`src/rtl/bram_arbiter.sv`:
```
// bram_arbiter: shares the single-port data block RAM between the core memory
// stage (port C, priority) and the program/data loader (port L).
// Optional feature: define ARB_STARVE_GUARD_EN to add the loader wait counter
// and forced grant after MAX_WAIT cycles. Default build uses strict C priority.
module bram_arbiter #(
   parameter int unsigned ADDR_W   = 32,
   parameter int unsigned DATA_W   = 32,
   parameter int unsigned MAX_WAIT = 8
) (
   input  logic              clk,
   input  logic              rst,
   // core memory stage
   input  logic              c_req,
   input  logic              c_we,
   input  logic [ADDR_W-1:0] c_addr,
   input  logic [DATA_W-1:0] c_wdata,
   output logic              c_stall,
   output logic              c_rvalid,
   output logic [DATA_W-1:0] c_rdata,
   // loader
   input  logic              l_req,
   input  logic              l_we,
   input  logic [ADDR_W-1:0] l_addr,
   input  logic [DATA_W-1:0] l_wdata,
   output logic              l_gnt,
   output logic              l_rvalid,
   output logic [DATA_W-1:0] l_rdata,
   // block RAM
   output logic              ram_en,
   output logic              ram_we,
   output logic [ADDR_W-1:0] ram_addr,
   output logic [DATA_W-1:0] ram_di,
   input  logic [DATA_W-1:0] ram_dout
);

   typedef enum logic [1:0] {
      OWN_NONE = 2'd0,
      OWN_C    = 2'd1,
      OWN_L    = 2'd2
   } owner_t;

   owner_t rd_owner;
   logic   grant_c;
   logic   grant_l;
   logic   force_grant;

`ifdef ARB_STARVE_GUARD_EN
   localparam int unsigned CNT_W = 8;

   logic [CNT_W-1:0] wait_cnt;

   // Count cycles the loader has been kept waiting, saturating at MAX_WAIT.
   always_ff @(posedge clk) begin
      if (rst) begin
         wait_cnt <= '0;
      end else if (!l_req || grant_l) begin
         wait_cnt <= '0;
      end else if (wait_cnt < CNT_W'(MAX_WAIT)) begin
         wait_cnt <= wait_cnt + CNT_W'(1);
      end
   end

   assign force_grant = l_req && (wait_cnt == CNT_W'(MAX_WAIT));
`else
   assign force_grant = 1'b0;
`endif

   // Per-cycle arbitration: forced loader grant, then core, then loader.
   always_comb begin
      grant_c = 1'b0;
      grant_l = 1'b0;
      if (force_grant) begin
         grant_l = 1'b1;
      end else if (c_req) begin
         grant_c = 1'b1;
      end else if (l_req) begin
         grant_l = 1'b1;
      end
   end

   assign c_stall = c_req && !grant_c;
   assign l_gnt   = grant_l;

   // Route the winner's access to the RAM; idle bus is driven to zero.
   always_comb begin
      ram_en   = 1'b0;
      ram_we   = 1'b0;
      ram_addr = '0;
      ram_di   = '0;
      if (grant_c) begin
         ram_en   = 1'b1;
         ram_we   = c_we;
         ram_addr = c_addr;
         ram_di   = c_wdata;
      end else if (grant_l) begin
         ram_en   = 1'b1;
         ram_we   = l_we;
         ram_addr = l_addr;
         ram_di   = l_wdata;
      end
   end

   // Remember who owns the read data returning from the RAM next cycle.
   always_ff @(posedge clk) begin
      if (rst) begin
         rd_owner <= OWN_NONE;
      end else if (grant_c && !c_we) begin
         rd_owner <= OWN_C;
      end else if (grant_l && !l_we) begin
         rd_owner <= OWN_L;
      end else begin
         rd_owner <= OWN_NONE;
      end
   end

   // Read data is shared; the valid flags (masked during reset) qualify it.
   assign c_rvalid = (rd_owner == OWN_C) && !rst;
   assign l_rvalid = (rd_owner == OWN_L) && !rst;
   assign c_rdata  = ram_dout;
   assign l_rdata  = ram_dout;

endmodule

```
`config.mk`:
```
export PLATFORM = asap7
export DESIGN_NAME = bram_arbiter
export DESIGN_NICKNAME = d
export VERILOG_FILES = /design/src/rtl/bram_arbiter.sv
export SDC_FILE = /design/constraint.sdc
export NUM_CORES = 1
export LEC_CHECK = 0
export BUFFER_PORTS_ARGS = -buffer_cell BUFx4_ASAP7_75t_R
export CAP_MARGIN = 25
export CELL_PAD_IN_SITES_DETAIL_PLACEMENT = 1
export CELL_PAD_IN_SITES_GLOBAL_PLACEMENT = 2
export CORE_MARGIN = 1
export CORE_UTILIZATION = 13
export CORNER = WC
export DETAILED_ROUTE_END_ITERATION = 10
export PLACE_DENSITY = 0.79
export SLEW_MARGIN = 0
export SYNTH_ARGS = -nofsm -noshare
export SYNTH_HDL_FRONTEND = slang
export SYNTH_SLANG_ARGS = --single-unit
```
`constraint.sdc`:
```
# times in ps, capacitances in fF
create_clock -name clk -period 210 [get_ports clk]
set_input_delay 31.5 -clock clk [delete_from_list [all_inputs] [get_ports clk]]
set_output_delay 31.5 -clock clk [all_outputs]
set_load 5 [all_outputs]
```
==> results of run 1 <==
[cells by family (layout without fill, tap and decap cells)]
group,after synthesis,in the layout,share of synthesized area
compound gates,65,65,0.232
buf+inv,92,245,0.282
flops,2,2,0.0226
other cells,1,1,0.00169
simple gates,136,136,0.461
[path summary, 6_finish.rpt]
kind / to / slack, ps / depth (start not counted)
max: c_rvalid / -54 / 3
min: rd_owner[1] / 13 / 3
[Yosys cell counts]
master    instances
AND2x2          131
BUFx12f           1
BUFx4f            4
AND3x1            3
TIELOx1           1
BUFx6f            5
INVx1             5
AND4x1            1
BUFx2            75
AO21x1           44
AO21x2           21
OR2x2             1
INVx2             1
BUFx3             1
DFFHQNx1          2
[power groups by stage]
stage          logic [W]  clock network, W  registers, W
2_1_floorplan   0.000157                 0    0.00000961
3_3_place_gp    0.000208                 0    0.00000962
3_5_place_dp    0.000209                 0    0.00000964
4_1_cts         0.000270         0.0000249    0.00000944
5_1_grt         0.000280         0.0000257    0.00000945
6_report        0.000270         0.0000245    0.00000944
[critical path, stage by stage (launching register included)]
cell	delay, ps
DFFHQNx1	80
INVx1	19
AND3x1	40
BUFx6f	31
[timing repair]
item | 4_1_cts | 5_1_grt
gates resized for setup | 244 | 31
hold buffers | 0 | 0
pin swaps | 73 | 23
endpoints found under the setup margin | 69 | 69
cloned | 19 | 3
setup buffers | 7 | 5
[layout make-up]
type                       count  area (µm²)  share of cell area
sequential                     2       0.583              0.0105
multi-input combinational    201        19.5               0.352
timing repair inverter         1       0.190             0.00342
timing repair buffer         235        31.4               0.566
tie                            1      0.0437            0.000789
tap                          102        2.97              0.0536
inverter                       6       0.437             0.00789
clock buffer                   3       0.306             0.00552
[layer usage]
metal  GRT usage  wire length, µm  up-vias
M7             0                0        -
M6       0.00438                8        0
M3         0.107              548      226
M5        0.0324              131       38
M1             -                -     1170
M4        0.0319              153      174
M2         0.107              447     1390
[metrics by stage]
step / utilization / total power, W
after floorplan: - / 0.000166
after global placement: 0.226 / 0.000217
after detailed placement: 0.226 / 0.000219
after CTS: 0.285 / 0.000305
after global routing: 0.287 / 0.000315
final: 0.287 / 0.000304
==> impl_metrics.json, run 1 <==
{
  "pwr-share-comb": 0.889,
  "synthCells": 296,
  "finalNonFillerCells": 551,
  "rows": 51,
  "synth.area.top_cells": "AND2x2 (44%), BUFx2 (21%), AO21x1 (15%)",
  "dr_total_vias": 2998,
  "power.internal_w": 0.000197,
  "die_w_um": 16.1,
  "worstHoldStart": "l_we",
  "layout_commonest_cell": "BUFx4",
  "min_period_ps": 264,
  "post_drt_via_cell_ratio": 5.44,
  "post_drt_wl_per_cell_um": 2.34,
  "grt_pass1_wl_um": 1860,
  "final_cell_area_um2": 55.5,
  "fin_crit_sh": 1.26,
  "clock_path_buffers": 2,
  "drtIter0Drc": 20,
  "fp.dieH_um": 16.1,
  "hold_viol_final": 0,
  "p_sw_frac": 0.348,
  "overflow": 0,
  "diodes": 0,
  "leakagePower_nw": 950,
  "clockRootBuffer": "BUFx4",
  "dp_hpwl_um": 903,
  "final_cell_mix": "BUFx4 (134), AND2x2 (103), BUFx6f (75)",
  "crit_type": "reg2out",
  "wirelength_um": 1290,
  "drv_cap": 0,
  "maxClockFrequency_ghz": 3.78,
  "h-tree-depth": 1,
  "clkTransAtPathRegs_ps": 13,
  "clockPowerShare": 0.080,
  "io_pins": 300,
  "largest-register": "rd_owner",
  "grt_pass1_vias": 3383,
  "drtAntennaViolNets": 0,
  "cp.required_ps": 179,
  "start_util": 0.134,
  "grt_max_degree": 27,
  "reg.largest.list": "rd_owner x2",
  "cts_made_buffers": 3,
  "worstMarginPinSlew_ps": 40.6,
  "synth_cell_type_count": 15,
  "cts.sinks": 2,
  "grtUsageTotal": 0.0571,
  "relSlewSlack": 0.873,
  "startpoint_type": "flip-flop",
  "yosys.area.top_type_share": 0.444,
  "setup_violations": 68,
  "sequentialPowerShare": 0.031,
  "largest_reg_flops": 2,
  "cts_tree": "done",
  "die_area_um2": 259,
  "worst_setup_path_end_kind": "primary output",
  "violations": "negative setup slack",
  "fin_ws_ps": -54.3,
  "synthToLayoutAreaGrowth_pct": 115,
  "report.final.slew_viol_count": 0,
  "tns_ps": -2025,
  "nNetsFinal": 617,
  "yosysWarnings": 1,
  "core_um2": 193,
  "ys_seq_area_frac": 0.0226,
  "port_buffers": 202,
  "rsz0062_at_grt": "yes",
  "synth_nets": 462,
  "synth.avg_cell_area_um2": 0.0872,
  "n_fill_cell": 1075,
  "arrival_ps": 233,
  "dp.cells": 524,
  "place_area_um2": 43.6,
  "crit_start": "rd_owner[0]",
  "fin_hold_ws_ps": 13.0,
  "drtPass1Iterations": 2,
  "ys_ff_latch": 2,
  "drc_errors": 0,
  "hold_class": "in2reg",
  "dp_slack_ps": -79.6,
  "ir_drop_v": 0.00116,
  "p_sw_w": 0.000106,
  "gp_congestion": 0.542,
  "path_max_fanout": 2,
  "power_density_nw_per_um2": 5480,
  "mappedNetlistArea_um2": 25.8,
  "run_status": "complete, but fails checks",
  "synth_top_area_cell": "AND2x2",
  "drive_gt1_frac": 0.875
}
(Power assumes the default switching activity.)
==> run 2: changes to the inputs <==
Settings changed: ABC_AREA set to 1, PLACE_DENSITY 0.79 to 0.81.
==> run 2 against run 1 <==
The flow still finishes with violations (negative setup slack). Non-clock buffer count decreased by 9. Combinational power decreased by 14%. Maximum frequency increased by 0.77%. Largest power group unchanged.
==> impl_metrics.json, run 2 <==
{
  "min_period_ps": 262,
  "cts.sinks": 2,
  "grt_max_degree": 28,
  "grtUsageTotal": 0.0515,
  "tns_ps": -2558,
  "violations": "negative setup slack",
  "clockRootBuffer": "BUFx4",
  "synthToLayoutAreaGrowth_pct": 98.8,
  "drc_errors": 0,
  "path_max_fanout": 2,
  "overflow": 0,
  "worstMarginPinSlew_ps": 78.9,
  "wirelength_um": 1070,
  "crit_type": "reg2out",
  "synthCells": 291,
  "relSlewSlack": 0.753,
  "clock_path_buffers": 2,
  "fin_ws_ps": -52.3,
  "synth.most_common_cell": "BUFx2",
  "ir_drop_v": 0.00114,
  "synth_cell_type_count": 13,
  "run_status": "complete, but fails checks",
  "drtIter0Drc": 19,
  "setup_violations": 66,
  "yosysWarnings": 1,
  "grt_pass1_wl_um": 1630,
  "ys_ff_latch": 2,
  "die_area_um2": 251,
  "final_cell_mix": "BUFx4 (134), BUFx6f (74), INVx1 (69)",
  "drtAntennaViolNets": 0,
  "gp_congestion": 0.550,
  "synth_top_area_cell": "OAI21x1",
  "wl_m3_um": 451,
  "n_fill_cell": 1055,
  "fp.dieH_um": 15.8,
  "cp_num_buf_inv": 2,
  "place_area_um2": 42.6,
  "post_drt_wl_per_cell_um": 1.97,
  "fin_crit_sh": 1.25,
  "diodes": 0,
  "slowest_delay_ps": 78,
  "dp_hpwl_um": 863,
  "maxClockFrequency_ghz": 3.81,
  "io_pins": 300,
  "die_w_um": 15.8,
  "dr_total_vias": 2798,
  "reg.largest.list": "rd_owner x2",
  "synth_nets": 457,
  "cp.required_ps": 179,
  "power_density_nw_per_um2": 5390,
  "async_reset_ff_frac": 0,
  "drive_gt1_frac": 0.531,
  "crit_chain": "INVx1 > AND3x1 > BUFx6f",
  "crit_start": "rd_owner[1]",
  "critPathSlowestCell": "DFFHQNx1",
  "synth.avg_cell_area_um2": 0.0855,
  "largest-register": "rd_owner",
  "finish.utilization": 0.266,
  "hold_class": "in2reg",
  "hold_viol_final": 0,
  "cts_tree": "done",
  "worstHoldStart": "c_we",
  "report.final.slew_viol_count": 0,
  "clkTransAtPathRegs_ps": 14,
  "layout_commonest_cell": "BUFx4",
  "final_cell_area_um2": 49.4,
  "largest_reg_flops": 2,
  "cts_made_buffers": 3,
  "rows": 50,
  "synthFlopType": "DFFHQNx1",
  "yosys.area.top_type_share": 0.305,
  "dr_wl_m4_um": 169,
  "mappedNetlistArea_um2": 24.9,
  "leakagePower_nw": 744,
  "grt_pass1_vias": 3198,
  "synthTopCellsByCount": "BUFx2 (71), INVx1 (69), NAND2x1 (67), OAI21x1 (65), BUFx12f (6)",
  "start_util": 0.134,
  "core_um2": 186,
  "cpLargestDelayFamily": "flip-flops",
  "port_buffers": 202,
  "nNetsFinal": 609,
  "drt-m2-wl_um": 315,
  "drtPass1Iterations": 2,
  "fin_hold_ws_ps": 13.0,
  "rsz0062_at_grt": "yes",
  "h-tree-depth": 1,
  "worst_setup_path_end_kind": "primary output",
  "post_drt_via_cell_ratio": 5.17,
  "startpoint_type": "flip-flop",
  "ys_seq_area_frac": 0.0234,
  "arrival_ps": 231,
  "synth.area.top_cells": "OAI21x1 (30%), NAND2x1 (24%), BUFx2 (21%)",
  "drv_cap": 0,
  "dp_slack_ps": -79.7
}
run 2: cell count changes in the layout (fill, tap and decap cells not counted), moves of 28 or more:
cell and delta:
AO21x1 -44, NAND2x1 +66, AND2x4 -28, AND2x2 -102
INVx1 +64, OAI21x1 +65
run 2: worst min-delay path, delay by kind of cell:
family        cells  cell delay (ps)
buf+inv           2               39
simple gates      1               22
run 2: what timing repair did:
| action | 4_1_cts | 5_1_grt |
|---|---|---|
| pin swaps | 22 | 28 |
| resized for setup | 176 | 17 |
| setup endpoints to repair | 69 | 69 |
| setup buffers | 5 | 2 |
| hold buffers | 0 | 0 |
| gates cloned | 8 | 0 |
run 2: final timing paths:
path / slack (ps) / endpoint / cells past startpoint
min: 13 / rd_owner[0] / 3
max: -52 / l_rvalid / 3
run 2: area by class of cell:
type,count,area [µm²],area share
Tap cell,100,2.92,0.0590
Multi-Input combinational cell,139,14.2,0.288
Inverter,70,3.12,0.0631
Tie cell,1,0.0437,0.000885
Clock buffer,3,0.306,0.00619
Timing Repair Buffer,226,28.2,0.571
Sequential cell,2,0.583,0.0118
run 2: where the power goes:
| part | leakage (nW) | internal, W | switching (W) |
|---|---|---|---|
| clock | 4.95 | 0.0000198 | 0.00000468 |
| combinational | 733 | 0.000126 | 0.000106 |
| sequential | 5.31 | 0.00000927 | 0.000000145 |
| total | 744 | 0.000155 | 0.000111 |
run 2: cells by family after synthesis:
group / Yosys count / share of synthesized area
flops: 2 / 0.0234
other cells: 1 / 0.00176
buf+inv: 149 / 0.407
compound gates: 65 / 0.305
simple gates: 74 / 0.263
run 2: per-layer routing:
| metal | global-route usage | part of all wire | up-vias |
|---|---|---|---|
| M7 | 0 | 0 | - |
| M6 | 0.00332 | 0.0047 | 0 |
| M5 | 0.0312 | 0.12 | 33 |
| M4 | 0.0334 | 0.16 | 162 |
| M3 | 0.0993 | 0.42 | 237 |
| M2 | 0.0883 | 0.30 | 1276 |
| M1 | - | - | 1090 |
run 2: through the flow:
step                      power [W]  std cells
after floorplan            0.000154        291
after global placement     0.000204        526
after detailed placement   0.000206        526
after CTS                  0.000268        542
after global routing       0.000277        541
final                      0.000267        541
==> run 3: changes to the inputs <==
Settings changed: BUFFER_PORTS_ARGS -buffer_cell BUFx4_ASAP7_75t_R to not set, CORE_UTILIZATION 13 to 26, DONT_BUFFER_PORTS set to 1, PLACE_DENSITY 0.81 to 0.8.
==> run 3 against run 2 <==
The run still ends with negative setup slack unresolved. Count of clock-buffer cells in the layout unchanged. Core utilization is 1.5 points lower. Sequential share of layout area is 1.4 points higher. Die area fell by 45%. Largest cell class is now multi-input combinational cells.
==> impl_metrics.json, run 3 (same netlist as run 2, synthesis figures left out) <==
{
  "tns_ps": -684,
  "drtIter0Drc": 0,
  "min_period_ps": 234,
  "cts_tree": "done",
  "drt-m2-wl_um": 203,
  "fin_ws_ps": -24.1,
  "drive_gt1_frac": 0.124,
  "cts.sinks": 2,
  "final_cell_mix": "INVx1 (69), NAND2x1 (65), OAI21x1 (65)",
  "layout_commonest_cell": "INVx1",
  "relSlewSlack": 0.678,
  "crit_type": "reg2out",
  "clock_path_buffers": 2,
  "die_area_um2": 139,
  "maxClockFrequency_ghz": 4.27,
  "largest-register": "rd_owner",
  "hold_class": "in2reg",
  "rsz0062_at_grt": "yes",
  "h-tree-depth": 1,
  "grt_max_degree": 70,
  "dr_total_vias": 1966,
  "finish.utilization": 0.251,
  "post_drt_via_cell_ratio": 6.47,
  "startpoint_type": "flip-flop",
  "grt_pass1_wl_um": 974,
  "violations": "negative setup slack",
  "drtAntennaViolNets": 0,
  "die_w_um": 11.8,
  "leakagePower_nw": 242,
  "reg.largest.list": "rd_owner x2",
  "gp_congestion": 0.550,
  "clockRootBuffer": "BUFx2",
  "dr_wl_m4_um": 136,
  "ir_drop_v": 0.000815,
  "wl_m3_um": 254,
  "run_status": "complete, but fails checks",
  "report.final.slew_viol_count": 0,
  "fin_crit_sh": 1.11,
  "grt_pass1_vias": 2101,
  "setup_violations": 65,
  "clkTransAtPathRegs_ps": 12,
  "dp_hpwl_um": 606,
  "post_drt_wl_per_cell_um": 2.28,
  "drc_errors": 0,
  "largest_reg_flops": 2,
  "holdPathStages": 2,
  "crit_start": "rd_owner[0]",
  "drv_cap": 0,
  "cp.required_ps": 179,
  "cp-endpoint": "c_rvalid",
  "rows": 35,
  "cts_made_buffers": 3,
  "diodes": 0,
  "nNetsFinal": 402,
  "arrival_ps": 203,
  "port_buffers": 0,
  "core_um2": 91.9,
  "drtPass1Iterations": 1,
  "start_util": 0.271,
  "overflow": 0,
  "hold_viol_final": 0,
  "worstMarginPinSlew_ps": 103,
  "path_max_fanout": 2,
  "worst_setup_path_end_kind": "primary output",
  "io_pins": 300,
  "grtUsageTotal": 0.0546,
  "wirelength_um": 694,
  "synthToLayoutAreaGrowth_pct": -7.33,
  "fp.dieH_um": 11.8,
  "power_density_nw_per_um2": 5570
}
[run 3: cell count changes in the layout (fill, tap and decap cells not counted), sizes merged]
cell,previous run,this run
BUF,229,22
[run 3: cell type report]
cell class	count	area, µm²
inverter	70	3.16
sequential	2	0.583
clock buffer	3	0.219
timing repair buffer	19	2.54
fill	564	68.8
tie	1	0.0437
multi-input combinational	139	14.5
tap	70	2.04
[run 3: power breakdown]
part | total (W) | leakage (nW) | internal, W | switching (W)
registers | 0.00000951 | 5.31 | 0.00000932 | 0.000000192
logic | 0.000103 | 234 | 0.0000295 | 0.0000731
clock network | 0.0000160 | 2.83 | 0.0000111 | 0.00000492
[run 3: timing repair]
item	CTS	global route
gates resized for setup	9	7
setup endpoints to repair	36	10
hold endpoints to repair	1	1
setup buffers	0	0
hold buffers	2	1
cloned	0	2
pin swaps	2	8
[run 3: metal layers]
layer	global-route usage	vias to the layer above
M7	0	-
M1	-	676
M5	0.0405	41
M2	0.0924	845
M6	0.0101	8
M4	0.0450	156
M3	0.0907	240
[run 3: worst min path at each step]
stage               slack (ps)          end  from
detailed placement          47  rd_owner[0]  c_we
finish                       5  rd_owner[1]   rst
global route                 2  rd_owner[1]   rst
global placement            46  rd_owner[0]  c_we
CTS                          1  rd_owner[1]  l_we
floorplan                   42  rd_owner[0]  c_we
[run 3: critical path: stages, from the launching register on]
cell and delay (ps):
DFFHQNx1 81, INVx1 24, AND3x4 48
[run 3: stage by stage]
stage	cells	hold slack (ps)	worst slack (ps)	total power (W)	area [µm²]
after CTS	301	1.48	-26.9	0.000129	22.6
after floorplan	291	41.7	-35.2	0.000154	25.0
after global routing	304	1.60	-34.6	0.000135	23.1
final	304	5.03	-24.1	0.000128	23.1
after detailed placement	296	47.2	-8.93	0.000110	21.7
after global placement	296	46.1	-2.28	0.000109	21.7
